## src/rtl/mem_arbiter.sv

```systemverilog
// mem_arbiter: shares one single-ported memory between fetch and load/store, one transaction at a time
module mem_arbiter #(
    parameter int ADDR_W       = 32,
    parameter int DATA_W       = 32,
    parameter int MAX_D_STREAK = 4,
    parameter int TIMEOUT      = 64
) (
    input  logic              clk,
    input  logic              rst,
    input  logic              if_req,
    input  logic [ADDR_W-1:0] if_addr,
    output logic              if_gnt,
    output logic              if_rvalid,
    output logic [DATA_W-1:0] if_rdata,
    output logic              if_err,
    input  logic              d_req,
    input  logic              d_we,
    input  logic [1:0]        d_size,
    input  logic [ADDR_W-1:0] d_addr,
    input  logic [DATA_W-1:0] d_wdata,
    output logic              d_gnt,
    output logic              d_rvalid,
    output logic [DATA_W-1:0] d_rdata,
    output logic              d_err,
    output logic              mem_req,
    output logic              mem_we,
    output logic [1:0]        mem_size,
    output logic [ADDR_W-1:0] mem_addr,
    output logic [DATA_W-1:0] mem_wdata,
    input  logic              mem_gnt,
    input  logic              mem_rvalid,
    input  logic [DATA_W-1:0] mem_rdata,
    output logic              busy
);
    typedef enum logic [1:0] {IDLE, REQ, WAIT_RESP, RESP} state_t;
    typedef enum logic [1:0] {NONE, OWN_IF, OWN_D} owner_t;
    state_t            r_state;
    owner_t            r_owner;
    logic [3:0]        r_streak;
    logic [7:0]        r_timer;
    logic              r_we;
    logic [1:0]        r_size;
    logic [ADDR_W-1:0] r_addr;
    logic [DATA_W-1:0] r_wdata;
    logic [DATA_W-1:0] r_rdata;
    logic              r_err;
    logic              w_idle;
    logic              w_d_win;
    logic              w_if_win;
    // data wins unless fetch is waiting and data has used up its streak
    assign w_idle   = (r_state == IDLE) && !rst;
    assign w_d_win  = w_idle && d_req && (!if_req || r_streak < 4'(MAX_D_STREAK));
    assign w_if_win = w_idle && if_req && !w_d_win;
    always_ff @(posedge clk) begin
        if (rst) begin
            r_state  <= IDLE;
            r_owner  <= NONE;
            r_streak <= '0;
            r_timer  <= '0;
            r_we     <= 1'b0;
            r_size   <= '0;
            r_addr   <= '0;
            r_wdata  <= '0;
            r_rdata  <= '0;
            r_err    <= 1'b0;
        end else begin
            case (r_state)
                IDLE: begin
                    if (w_d_win) begin
                        r_state  <= REQ;
                        r_owner  <= OWN_D;
                        r_we     <= d_we;
                        r_size   <= d_size;
                        r_addr   <= d_addr;
                        r_wdata  <= d_wdata;
                        r_streak <= !if_req ? 4'd0 :
                                    r_streak < 4'(MAX_D_STREAK) ? r_streak + 4'd1 : r_streak;
                    end else if (w_if_win) begin
                        r_state  <= REQ;
                        r_owner  <= OWN_IF;
                        r_we     <= 1'b0;
                        r_size   <= 2'b10;
                        r_addr   <= if_addr;
                        r_wdata  <= '0;
                        r_streak <= '0;
                    end
                end
                REQ: begin
                    if (mem_gnt) begin
                        r_state <= WAIT_RESP;
                        r_timer <= '0;
                    end
                end
                WAIT_RESP: begin
                    r_timer <= r_timer + 8'd1;
                    if (mem_rvalid) begin
                        r_state <= RESP;
                        r_rdata <= mem_rdata;
                        r_err   <= 1'b0;
                    end else if (r_timer == 8'(TIMEOUT - 1)) begin
                        r_state <= RESP;
                        r_rdata <= '0;
                        r_err   <= 1'b1;
                    end
                end
                default: begin
                    r_state <= IDLE;
                    r_owner <= NONE;
                end
            endcase
        end
    end
    assign if_gnt    = w_if_win;
    assign d_gnt     = w_d_win;
    assign mem_req   = r_state == REQ;
    assign mem_we    = mem_req & r_we;
    assign mem_size  = mem_req ? r_size : '0;
    assign mem_addr  = mem_req ? r_addr : '0;
    assign mem_wdata = mem_req ? r_wdata : '0;
    assign if_rvalid = (r_state == RESP) && (r_owner == OWN_IF);
    assign d_rvalid  = (r_state == RESP) && (r_owner == OWN_D);
    assign if_rdata  = if_rvalid ? r_rdata : '0;
    assign d_rdata   = d_rvalid ? r_rdata : '0;
    assign if_err    = if_rvalid & r_err;
    assign d_err     = d_rvalid & r_err;
    assign busy      = r_state != IDLE;
endmodule

```

## config.mk

```make
export PLATFORM = ihp-sg13g2
export DESIGN_NAME = mem_arbiter
export DESIGN_NICKNAME = d
export VERILOG_FILES = /design/src/rtl/mem_arbiter.sv
export SDC_FILE = /design/constraint.sdc
export NUM_CORES = 1
export LEC_CHECK = 0
export BUFFER_PORTS_ARGS = -buffer_cell sg13g2_buf_1
export CORE_UTILIZATION = 55
export CTS_CLUSTER_DIAMETER = 50
export DETAILED_ROUTE_END_ITERATION = 16
export GPL_TIMING_DRIVEN = 1
export MAX_ROUTING_LAYER = Metal4
export PLACE_DENSITY_LB_ADDON = 0.08
export SYNTH_ARGS = -nofsm -noshare
export SYNTH_HDL_FRONTEND = slang
export SYNTH_SLANG_ARGS = --single-unit
```

## constraint.sdc

```tcl
create_clock -name clk -period 1.8 [get_ports clk]
set_input_delay 0.36 -clock clk [delete_from_list [all_inputs] [get_ports clk]]
set_output_delay 0.36 -clock clk [all_outputs]
set_load 0.005 [all_outputs]
```

# After elaboration in Yosys (flattened, before gate mapping)

Cells that the tools add are included.
Widths: inputs -> output; s select.

Add/sub/neg operators: 2
Magnitude comparators: 1
Equality and inequality tests: 10
Multiplexer cells: 31
Bitwise logic cells: 4
Reductions and logical operators: 23

Operators with widths:

| cell                | count |
|---|---|
| $mux 32             | 10 |
| $mux 2              | 9 |
| $mux 4              | 4 |
| $pmux 8 s2          | 1 |
| $add 8x1->8 const B | 1 |
| $eq 8x6->1 const B  | 1 |
| $mux 8              | 1 |
| $reduce_and 2->1    | 4 |
| $reduce_bool 2->1   | 4 |
| $logic_and 1x1->1   | 7 |
| $eq 2x2->1 const B  | 3 |
| $ne 3x3->1 const B  | 2 |
| $pmux 2 s3          | 1 |
| $reduce_and 3->1    | 2 |
| $add 4x1->4 const B | 1 |
| $eq 2x1->1 const B  | 2 |
| $lt 4x3->1 const B  | 1 |
| $mux 1              | 4 |
| $pmux 2 s2          | 1 |
| $and 1x1->1         | 3 |
| $logic_not 1->1     | 3 |
| $ne 3x2->1 const B  | 1 |
| $logic_not 2->1     | 1 |
| $ne 2x1->1 const B  | 1 |
| 3 further kinds     | 3 |

Bits in registers: 116
Output and inout port bits: 139
Logic and storage cells: 81

# Logic depth before layout (Yosys ltp)

Gate-level depths: netlist of run 1.

Word-level depth: 9
Depth in mapped cells: 9

# Least setup slack after synthesis of run 1

No wires, ideal clock.

Path type: input -> output
From: in rst
To: out d_gnt
Arrival time: 0.860 ns
Data required time: 1.440 ns
Slack: 0.580 ns
Cell stages on the path: 6
Buffers on the path: 3
Cells stage by stage: buf_2 > nor3_2 > nand3_1 > buf_4 > inv_8 > buf_8

Cells in the longest elaborated chain, start to end: 4

RTL lines:

| item                           | line | RTL |
|---|---|---|
| start: declaration             | 9    | `input logic rst,` |
| $logic_not 1->1                | 51   | `assign w_idle = (r_state == IDLE) && !rst;` |
| $logic_and 1x1->1              | 51   |  |
| $logic_and 1x1->1 (2 in a row) | 52   | `assign w_d_win = w_idle && d_req && (!if_req \|\| r_streak < 4'(MAX_D_STREAK));` |
| end: declaration               | 21   | `output logic d_gnt,` |

Every way passes these cells.

# Worst setup path after layout of run 1

From: reg r_state[0]
To: out mem_wdata[22]

Cells in the longest elaborated chain, start to end: 2

RTL lines:

| item                     | line | RTL |
|---|---|---|
| start: declaration       | 37   | `state_t r_state;` |
| start signal: assignment | 56   | `r_state <= IDLE;` |
| start signal: assignment | 70   | `r_state <= REQ;` |
| start signal: assignment | 79   | `r_state <= REQ;` |
| $eq 2x1->1               | 115  | `assign mem_req = r_state == REQ;` |
| $mux 32                  | 119  | `assign mem_wdata = mem_req ? r_wdata : '0;` |
| end: declaration         | 29   | `output logic [DATA_W-1:0] mem_wdata,` |

Every way passes these cells.

==> results of run 1 <==
==> state kept, by name, indices dropped and copies added, names as in the netlist <==
register	count
r_we	1
r_wdata	32
r_timer	8
r_owner	2
r_size	2
r_err	1
r_rdata	32
r_state	2
r_streak	3
r_addr	32
==> where the power goes <==
group | switching, mW | internal [mW]
logic | 0.365 | 0.229
registers | 0.0485 | 3.65
clock network | 1.03 | 2.65
total | 1.44 | 6.53
==> metal layers <==
layer | global-route usage, % | share of wire (%) | up-vias
Metal1 | - | - | 3540
Metal2 | 31.4 | 54 | 2935
Metal5 | - | 0 | -
Metal3 | 17.8 | 42 | 156
Metal4 | 0.0940 | 4.1 | 0
==> how the worst max path moves through the flow <==
| stage | end | slack, ns | cells after the start |
|---|---|---|---|
| after floorplan | d_gnt | 0.58 | 6 |
| after global placement | r_size[0]$_SDFFE_PP0P_ | 0.25 | 8 |
| after detailed placement | r_size[0]$_SDFFE_PP0P_ | 0.19 | 8 |
| after global routing | if_rdata[24] | 0.01 | 6 |
| after CTS | d_rdata[6] | 0.007 | 6 |
| final | mem_wdata[22] | 0.12 | 6 |
==> cell type report <==
class                   count  area [sq um]  share of cell area [%]
inverters                  43           247                    1.51
clock buffers              49          1500                    9.20
clock inverters            13          70.8                   0.433
repair buffers            398          2920                    17.8
tie cells                 115           835                    5.10
multi-input cells         504          5150                    31.5
flip-flops and latches    115          5630                    34.5
==> cells by family after synthesis <==
group	count (synthesis)	synth area share, %
AOI/OAI and AO/OA	186	17.6
xor gates and xnor gates	1	0.121
buffers and inverters	123	10.1
DFF	115	47.0
muxes	2	0.302
other	1	0.0605
and+or+nand+nor	315	24.8
==> layout by cell type (no fill, tap or decap), types with 11 or more instances in the layout <==
| cell type | synthesis | final |
|---|---|---|
| buf_1 | 33 | 386 |
| dfrbpq_1 | 115 | 115 |
| tiehi | 1 | 115 |
| and2_1 | 101 | 101 |
| a21oi_1 | 77 | 77 |
| inv_1 | 42 | 55 |
| nor2_1 | 44 | 44 |
| nand2_1 | 40 | 39 |
| nor3_1 | 37 | 37 |
| a221oi_1 | 36 | 36 |
| a22oi_1 | 36 | 36 |
| and3_1 | 34 | 34 |
| nand3b_1 | 33 | 33 |
| buf_8 | 4 | 33 |
| a21oi_2 | 28 | 28 |
| buf_16 | 6 | 16 |
| buf_2 | 32 | 11 |
==> worst max-delay path, stage by stage (launching register included) <==
cell	delay (ns)
dfrbpq_1	0.22
inv_1	0.14
nor2_1	0.09
buf_2	0.15
buf_1	0.15
and2_1	0.12
buf_1	0.08
==> metrics by stage <==
step / setup WS, ns / utilization [%] / area [sq um] / hold slack, ns / power [mW]
floorplan: 0.580 / - / 12800 / 0.262 / 4.12
global placement: 0.253 / 69.7 / 14700 / 0.283 / 4.29
detailed placement: 0.194 / 69.7 / 14800 / 0.288 / 4.30
CTS: 0.00671 / 77.2 / 16300 / 0.153 / 7.99
global route: 0.0108 / 77.3 / 16400 / 0.156 / 8.22
finish: 0.117 / 77.3 / 16400 / 0.175 / 7.97
==> results.md, run 1 <==
* Critical Path Fanout Max at 8
* CTS tree: built
* Maximum clock rate at 594 MHz
* Clock latency at the later pin of the worst-skew pair at 0.36 ns
* CTS root buf: buf_8
* Area grow syn2layout at 36.3%
* Power Density at 487 mW/mm^2
* Reg2reg path depth at 8
* Pin count of the biggest net entering global routing at 17
* Initial drt markers at 372
* # setup viols final at 0
* Die height at 183 microns
* Die X at 183 microns
* Ranking of synthesized cells by area: dfrbpq_1 47%, and2_1 7.6%, a21oi_1 5.8%, a221oi_1 4.4%, and3_1 3.6%
* Max-Cap Viols at 0
* Most common library cells after synthesis: 115 x dfrbpq_1, 101 x and2_1, 77 x a21oi_1
* Violated checks: max-fanout violations
* Critical Path Source: r_state[0]$_SDFFE_PP0P_
* Drt pass-1 iters at 4
* Hpwl dp at 23.8 mm
* Worst Skew at 0.00346 ns
* Final slew viol count at 0
* WS Path Type: flop to output pin
* Post-cts resize count at 1
* Syn. warnings at 1
* PortBufs at 275
* Most used DFF post-synth: dfrbpq_1
* Worst Hold Launch: if_addr[2]
* Arr. time, crit path at 1.32 ns
* Avg Inst Size Synth at 16.1 sq um
* Most common cell in the synthesized netlist: dfrbpq_1
* Initial antenna violation count at 0
* Total die area at 0.0334 sq mm
* First-pass GRT wire length at 46.5 mm
* IO Count at 276
* Worst vdd ir at 0.00989 V
* Hold Buf Count CTS at 0
* Tap Cells at 0
* Critical path capture point type: output pin
* Leak Pwr at 400 nW
* Num rows at 38
* Number of synthesized register bits at 115
* Placed cell count at 1,175
* Total CTS buffers at 49
* Max-fanout violation count at 1
* Placer Congestion at 0.747
* Fin Setup TNS at 0 ns
* Unrepaired setup endpoints after global routing: false
* Synth top area share at 47.0%
* Layout cell share with drive strength beyond 1 at 7.44%
* Gr usage total at 16.6%
* Final WL at 29.6 mm
* Antenna Violating Nets Remaining at 0
* Routed Metal2 length at 16.0 mm
* Synthesized area at 0.0120 sq mm
* Post-synthesis cell count at 743
* Final worst-path cycle share at 93.5%
* Critical Path RT at 1.44 ns
* Vias in the first global route at 6,878
* Status: finished, violations left
* Critical R2R Launch: r_state[1]$_SDFFE_PP0P_
* Vias per cell at 5.36
* Initial core utilization at 56.7%
* Drt wl/cell at 24.0 microns
* Crit path launch type: flop
* # DRC at 0
* Antenna cells at 0
* Biggest area consumer among synthesized cells: dfrbpq_1
* Post-layout minimum cycle time at 1.68 ns
* Hold path cells at 3
* Slew margin rel. at 85.7%
* Netlist cell types at 32
* Grt ovf at 0
* Total clock sinks at 115
* Reg2reg setup slack at 0.28 ns
* Fin cells at 1,237
* Postcts setup bufs at 0
* Metal4 wire length at 1.22 mm
* Worst Max-Slew Pin Slew at 0.358 ns
* Fillers at 963
* Final net count at 1,363
* H-tree Lvls at 5
* Core Area at 0.0212 sq mm
* Metal3 wire length at 12.4 mm
* RR Endpoint: r_size[0]$_SDFFE_PP0P_
* Seq/Total Area, Yosys at 47.0%
* Clock slew at reported path FFs at 0.02 ns
* Type of the most critical hold path: input port to flop
* Fin. Hold Viols at 0
* DR vias at 6,631
* End of the worst hold path: r_addr[2]$_SDFFE_PP0P_
* CTS Buffer Depth at 3
Note: power is estimated with default switching activity, not from simulation.
==> inputs of run 2 (changes only) <==
--- a/config.mk
+++ b/config.mk
@@ -6,7 +6,7 @@
 export NUM_CORES = 1
 export LEC_CHECK = 0
 export BUFFER_PORTS_ARGS = -buffer_cell sg13g2_buf_1
-export CORE_UTILIZATION = 55
+export CORE_UTILIZATION = 45
 export CTS_CLUSTER_DIAMETER = 50
 export DETAILED_ROUTE_END_ITERATION = 16
 export GPL_TIMING_DRIVEN = 1
==> results.md, run 2 (synthesis gave the netlist of run 1 again) <==
* Slowest-stage cell, CP: dfrbpq_2 (was dfrbpq_1)
* PortBufs at 275 (unchanged)
* Arr. time, crit path at 1.31 ns (was 1.32 ns)
* Pin count of the biggest net entering global routing at 17 (unchanged)
* Final WL at 29.5 mm (was 29.6 mm)
* Total CTS buffers at 49 (unchanged)
* Status: finished, violations left (unchanged)
* Commonest non-fill, non-tap cell in the layout: buf_1 (unchanged)
* Max-fanout violation count at 1 (unchanged)
* Top Registers: r_addr x32, r_rdata x32, r_wdata x32 (unchanged)
* First-pass GRT wire length at 45.6 mm (was 46.5 mm)
* Critical path depth at 7 (was 6)
* CTS Buffer Depth at 3 (unchanged)
* Slew margin rel. at 84.0% (was 85.7%)
* Vias per cell at 5.27 (was 5.36)
* Initial antenna violation count at 0 (unchanged)
* Sequential Area at 0.00564 sq mm (was 0.00563 sq mm)
* Total clock sinks at 115 (unchanged)
* Drt pass-1 iters at 4 (unchanged)
* Switching share of total power at 18.0% (was 18.1%)
* Antenna Violating Nets Remaining at 0 (unchanged)
* Routed Metal2 length at 14.8 mm (was 16.0 mm)
* Reg2reg path depth at 7 (was 8)
* Slowest Stage Delay on Critical Path at 0.20 ns (was 0.22 ns)
* Buf+Inv Stages, Crit Path at 4 (unchanged)
* Worst vdd ir at 0.00869 V (was 0.00989 V)
* Critical path capture point type: output pin (unchanged)
* Final worst-path cycle share at 92.9% (was 93.5%)
* Clock latency at the later pin of the worst-skew pair at 0.36 ns (about the same)
* Die height at 198 microns (was 183 microns)
* Critical Path Fanout Max at 8 (unchanged)
* Max-Cap Viols at 0 (unchanged)
* Leak Pwr at 673 nW (was 400 nW)
* Final slew viol count at 0 (unchanged)
* Grt ovf at 0 (unchanged)
* Worst hold slack at 0.172 ns (was 0.175 ns)
* Delay-heaviest family, CP: buffers and inverters (unchanged)
* CTS tree: built (unchanged)
* Area grow syn2layout at 36.5% (was 36.3%)
* Clock slew at reported path FFs at 0.02 ns (about the same)
* Die X at 198 microns (was 183 microns)
* Vias in the first global route at 7,034 (was 6,878)
* H-tree Lvls at 5 (unchanged)
* Seq pwr share at 46.4% (about the same)
* Tap Cells at 0 (unchanged)
* Initial core utilization at 46.4% (was 56.7%)
* Initial drt markers at 275 (was 372)
* Power Density at 487 mW/mm^2 (about the same)
* Gr usage total at 13.8% (was 16.6%)
* Metal4 wire length at 927 microns (was 1.22 mm)
* Maximum clock rate at 598 MHz (was 594 MHz)
* Final WS setup at 0.128 ns (was 0.117 ns)
* Crit path launch type: flop (unchanged)
* Total die area at 0.0393 sq mm (was 0.0334 sq mm)
* Antenna cells at 0 (unchanged)
* Psw at 1.44 mW (about the same)
* Clock power share at 46.1% (about the same)
* Drt wl/cell at 24.0 microns (about the same)
* # setup viols final at 0 (unchanged)
* Fillers at 1,420 (was 963)
* Unrepaired setup endpoints after global routing: false (unchanged)
* Critical Path RT at 1.44 ns (about the same)
* Gate power share at 7.5% (about the same)
* Post-layout minimum cycle time at 1.67 ns (was 1.68 ns)
* Multi-input logic area at 0.00515 sq mm (about the same)
* Final net count at 1,355 (was 1,363)
* Type of the most critical hold path: input port to flop (unchanged)
* Layout cell share with drive strength beyond 1 at 8.54% (was 7.44%)
* Hold path cells at 3 (unchanged)
* Hpwl dp at 24.1 mm (was 23.8 mm)
* Violated checks: max-fanout violations (unchanged)
* Most frequent cells in the layout: 369 x buf_1, 115 x tiehi, 113 x dfrbpq_1 (was 386 x buf_1, 115 x dfrbpq_1, 115 x tiehi)
* Cell Chain, Critical Path: nand2_2 > nor3_1 > buf_4 > buf_2 > buf_4 > and2_1 > buf_1 (was inv_1 > nor2_1 > buf_2 > buf_1 > and2_1 > buf_1)
* Num rows at 42 (was 38)
* Worst Max-Slew Pin Slew at 0.401 ns (was 0.358 ns)
* Core Util, Final at 63.4% (was 77.3%)
* Worst Skew at 0.00351 ns (was 0.00346 ns)
* WS Path Type: flop to output pin (unchanged)
* IO Count at 276 (unchanged)
* Core Area at 0.0258 sq mm (was 0.0212 sq mm)
* Fin. Hold Viols at 0 (unchanged)
* Worst Setup Slack post-DPL at 0.247 ns (was 0.194 ns)
* Placer Congestion at 0.716 (was 0.747)
* CTS root buf: buf_8 (unchanged)
* Fin Setup TNS at 0 ns (unchanged)
* Most used cell, CP: buf_4 (was buf_1)
* # DRC at 0 (unchanged)
* Cell-internal power at 6.54 mW (was 6.53 mW)
* DR vias at 6,472 (was 6,631)
* Metal3 wire length at 13.8 mm (was 12.4 mm)
run 2: changes by cell type in the layout (fill, tap and decap cells not counted), moves of 2 or more:
cell,delta
buf_1,-17
buf_4,+6
buf_8,+2
dfrbpq_1,-2
dfrbpq_2,+2
run 2: worst paths after layout:
check	slack (ns)	to	start
worst min-delay path	0.17	r_addr[2]$_SDFFE_PP0P_	if_addr[2]
worst max-delay path	0.13	d_rdata[28]	r_state[0]$_SDFFE_PP0P_
worst max register to register	0.35	r_wdata[2]$_SDFFE_PP0P_	r_state[1]$_SDFFE_PP0P_
worst min register to register	0.30	r_wdata[17]$_SDFFE_PP0P_	r_wdata[17]$_SDFFE_PP0P_
run 2: power by group through the flow:
stage	sequential [mW]	combinational, mW	clock (mW)
3_3_place_gp	3.72	0.583	0
2_1_floorplan	3.71	0.418	0
6_report	3.70	0.597	3.67
5_1_grt	3.71	0.673	3.87
3_5_place_dp	3.73	0.588	0
4_1_cts	3.70	0.592	3.72
run 2: cell type report:
type / instances / share of cell area (%)
sequential: 115 / 34.4
multi-input combinational: 504 / 31.4
timing repair buffer: 390 / 17.9
clock buffer: 49 / 9.18
tie: 115 / 5.10
inverter: 43 / 1.52
clock inverter: 13 / 0.432
run 2: worst reg2reg max path: stages (launching register included):
cell and delay (ns):
dfrbpq_2 0.20, buf_2 0.13, nor3_2 0.15, nand2b_1 0.32
buf_2 0.20, buf_1 0.15, a22oi_1 0.13, nor2_1 0.05
run 2: through the flow:
| stage | std cells | area [sq um] | power [mW] |
|---|---|---|---|
| floorplan | 857 | 12800 | 4.12 |
| global placement | 1164 | 14700 | 4.31 |
| detailed placement | 1164 | 14700 | 4.31 |
| CTS | 1226 | 16300 | 8.02 |
| global route | 1229 | 16400 | 8.25 |
| finish | 1229 | 16400 | 7.97 |
run 2: repair_timing:
item / 4_1_cts / 5_1_grt
endpoints found under the hold margin: 0 / 0
resized for setup: 4 / 9
hold buffers: 0 / 0
gates cloned: 0 / 0
setup buffers: 0 / 3
setup endpoints to repair: 28 / 30
run 2: metal layers:
metal / GRT usage, % / share of wire (%) / up-vias
Metal4: 0.688 / 3.1 / 0
Metal3: 16.7 / 47 / 106
Metal1: - / - / 3518
Metal5: - / 0 / -
Metal2: 23.1 / 50 / 2848
==> inputs of run 3 (changes only) <==
--- a/config.mk
+++ b/config.mk
@@ -5,7 +5,7 @@
 export SDC_FILE = /design/constraint.sdc
 export NUM_CORES = 1
 export LEC_CHECK = 0
-export BUFFER_PORTS_ARGS = -buffer_cell sg13g2_buf_1
+export BUFFER_PORTS_ARGS = -buffer_cell sg13g2_buf_2
 export CORE_UTILIZATION = 45
 export CTS_CLUSTER_DIAMETER = 50
 export DETAILED_ROUTE_END_ITERATION = 16
==> results.md, run 3 (synthesis gave the netlist of run 1 again) <==
* Total CTS buffers at 49 (unchanged)
* Unrepaired setup endpoints after global routing: false (unchanged)
* Top Registers: r_addr x32, r_rdata x32, r_wdata x32 (unchanged)
* Placer Congestion at 0.724 (was 0.716)
* Layout cell share with drive strength beyond 1 at 30.4% (was 8.54%)
* Initial core utilization at 46.4% (unchanged)
* Post-layout minimum cycle time at 1.66 ns (was 1.67 ns)
* Final Power at 8.02 mW (was 7.97 mW)
* Die height at 198 microns (unchanged)
* Crit path launch type: flop (unchanged)
* Final instance area at 0.0168 sq mm (was 0.0164 sq mm)
* Cell-internal power at 6.57 mW (was 6.54 mW)
* Area grow syn2layout at 40.2% (was 36.5%)
* Final WS setup at 0.144 ns (was 0.128 ns)
* Sequential Area at 0.00563 sq mm (was 0.00564 sq mm)
* Initial antenna violation count at 0 (unchanged)
* Worst Skew at 0.00686 ns (was 0.00351 ns)
* H-tree Lvls at 5 (unchanged)
* Grt ovf at 0 (unchanged)
* CTS tree: built (unchanged)
* CTS root buf: buf_8 (unchanged)
* Worst vdd ir at 0.00652 V (was 0.00869 V)
* Power Density at 477 mW/mm^2 (was 487 mW/mm^2)
* Placed cell count at 1,166 (was 1,164)
* Drt pass-1 iters at 4 (unchanged)
* Final WL at 30.1 mm (was 29.5 mm)
* Fillers at 1,361 (was 1,420)
* DP Area at 0.0152 sq mm (was 0.0147 sq mm)
* IO Count at 276 (unchanged)
* Tap Cells at 0 (unchanged)
* Drt wl/cell at 24.6 microns (was 24.0 microns)
* Status: finished, violations left (unchanged)
* Fin. Hold Viols at 0 (unchanged)
* Fin cells at 1,228 (was 1,229)
* Clock latency at the later pin of the worst-skew pair at 0.36 ns (about the same)
* PortBufs at 275 (unchanged)
* Type of the most critical hold path: input port to flop (unchanged)
* Initial drt markers at 380 (was 275)
* # setup viols final at 0 (unchanged)
* Total die area at 0.0393 sq mm (unchanged)
* Seq pwr share at 46.2% (was 46.4%)
* Max-fanout violation count at 1 (unchanged)
* Antenna Violating Nets Remaining at 0 (unchanged)
* Antenna cells at 0 (unchanged)
* Die X at 198 microns (unchanged)
* Clock slew at reported path FFs at 0.02 ns (about the same)
* Violated checks: max-fanout violations (unchanged)
* Slew margin rel. at 89.5% (was 84.0%)
* Core Util, Final at 65.1% (was 63.4%)
* Vias per cell at 5.29 (was 5.27)
* Psw at 1.45 mW (was 1.44 mW)
* Final worst-path cycle share at 92.0% (was 92.9%)
* Num rows at 42 (unchanged)
* Worst Max-Slew Pin Slew at 0.264 ns (was 0.401 ns)
* Maximum clock rate at 604 MHz (was 598 MHz)
* Total clock sinks at 115 (unchanged)
* Final slew viol count at 0 (unchanged)
* Critical Path RT at 1.44 ns (about the same)
* Final net count at 1,354 (was 1,355)
* Arr. time, crit path at 1.30 ns (was 1.31 ns)
* WS Path Type: flop to output pin (unchanged)
* Worst Setup Slack post-DPL at 0.234 ns (was 0.247 ns)
* Gate power share at 7.9% (was 7.5%)
* Vias in the first global route at 6,887 (was 7,034)
* Worst hold slack at 0.178 ns (was 0.172 ns)
* Leak Pwr at 673 nW (about the same)
* Switching share of total power at 18.0% (about the same)
* Critical Path Fanout Max at 8 (unchanged)
* Commonest non-fill, non-tap cell in the layout: buf_2 (was buf_1)
* Hpwl dp at 24.3 mm (was 24.1 mm)
* DR vias at 6,492 (was 6,472)
* Max-Cap Viols at 0 (unchanged)
* Most frequent cells in the layout: 288 x buf_2, 115 x dfrbpq_1, 115 x tiehi (was 369 x buf_1, 115 x tiehi, 113 x dfrbpq_1)
* Critical path capture point type: output pin (unchanged)
* Gr usage total at 13.8% (about the same)
* Fin Setup TNS at 0 ns (unchanged)
* Multi-input logic area at 0.00515 sq mm (about the same)
* Clock power share at 46.0% (was 46.1%)
* CTS Buffer Depth at 3 (unchanged)
* Pin count of the biggest net entering global routing at 17 (unchanged)
* First-pass GRT wire length at 45.6 mm (about the same)
* # DRC at 0 (unchanged)
* Core Area at 0.0258 sq mm (unchanged)
-- run 3: critical path, stage by stage (launching register included) --
cell	delay [ns]
dfrbpq_1	0.20
buf_1	0.15
nor2_1	0.11
buf_2	0.15
buf_2	0.13
and2_1	0.11
buf_2	0.07
-- run 3: cell type report --
type | instances | area share (%)
flip-flops and latches | 115 | 33.5
multi-input cells | 504 | 30.6
repair buffers | 389 | 20.1
clock buffers | 49 | 8.94
tie cells | 115 | 4.96
inverters | 43 | 1.48
clock inverters | 13 | 0.421
-- run 3: path summary, 6_finish.rpt --
path / from / to / slack (ns) / depth (start not counted)
setup / recovery: r_state[1]$_SDFFE_PP0P_ / mem_wdata[19] / 0.14 / 6
setup reg to reg: r_state[1]$_SDFFE_PP0P_ / r_wdata[27]$_SDFFE_PP0P_ / 0.32 / 8
hold / removal: d_addr[30] / r_addr[30]$_SDFFE_PP0P_ / 0.18 / 3
hold reg to reg: r_streak[1]$_SDFFE_PP0P_ / r_streak[1]$_SDFFE_PP0P_ / 0.29 / 1
-- run 3: power groups by stage --
| stage | registers [mW] | logic (mW) | clock network, mW |
|---|---|---|---|
| final | 3.70 | 0.630 | 3.69 |
| after global routing | 3.71 | 0.703 | 3.86 |
| after detailed placement | 3.73 | 0.620 | 0 |
| after CTS | 3.70 | 0.625 | 3.71 |
| after global placement | 3.72 | 0.613 | 0 |
| after floorplan | 3.71 | 0.418 | 0 |
-- run 3: routing by layer --
layer,part of all wire [%],vias to the layer above,global-route usage [%],wire (microns)
Metal2,52,2881,24.0,15600
Metal5,0,-,-,0
Metal4,3.1,0,0.226,922
Metal3,45,100,16.5,13600
Metal1,-,3511,-,-
-- run 3: what timing repair did --
action	CTS	global route
endpoints found under the setup margin	36	68
hold buffers	0	0
gates cloned	0	0
setup buffers	0	0
gates resized for setup	3	11
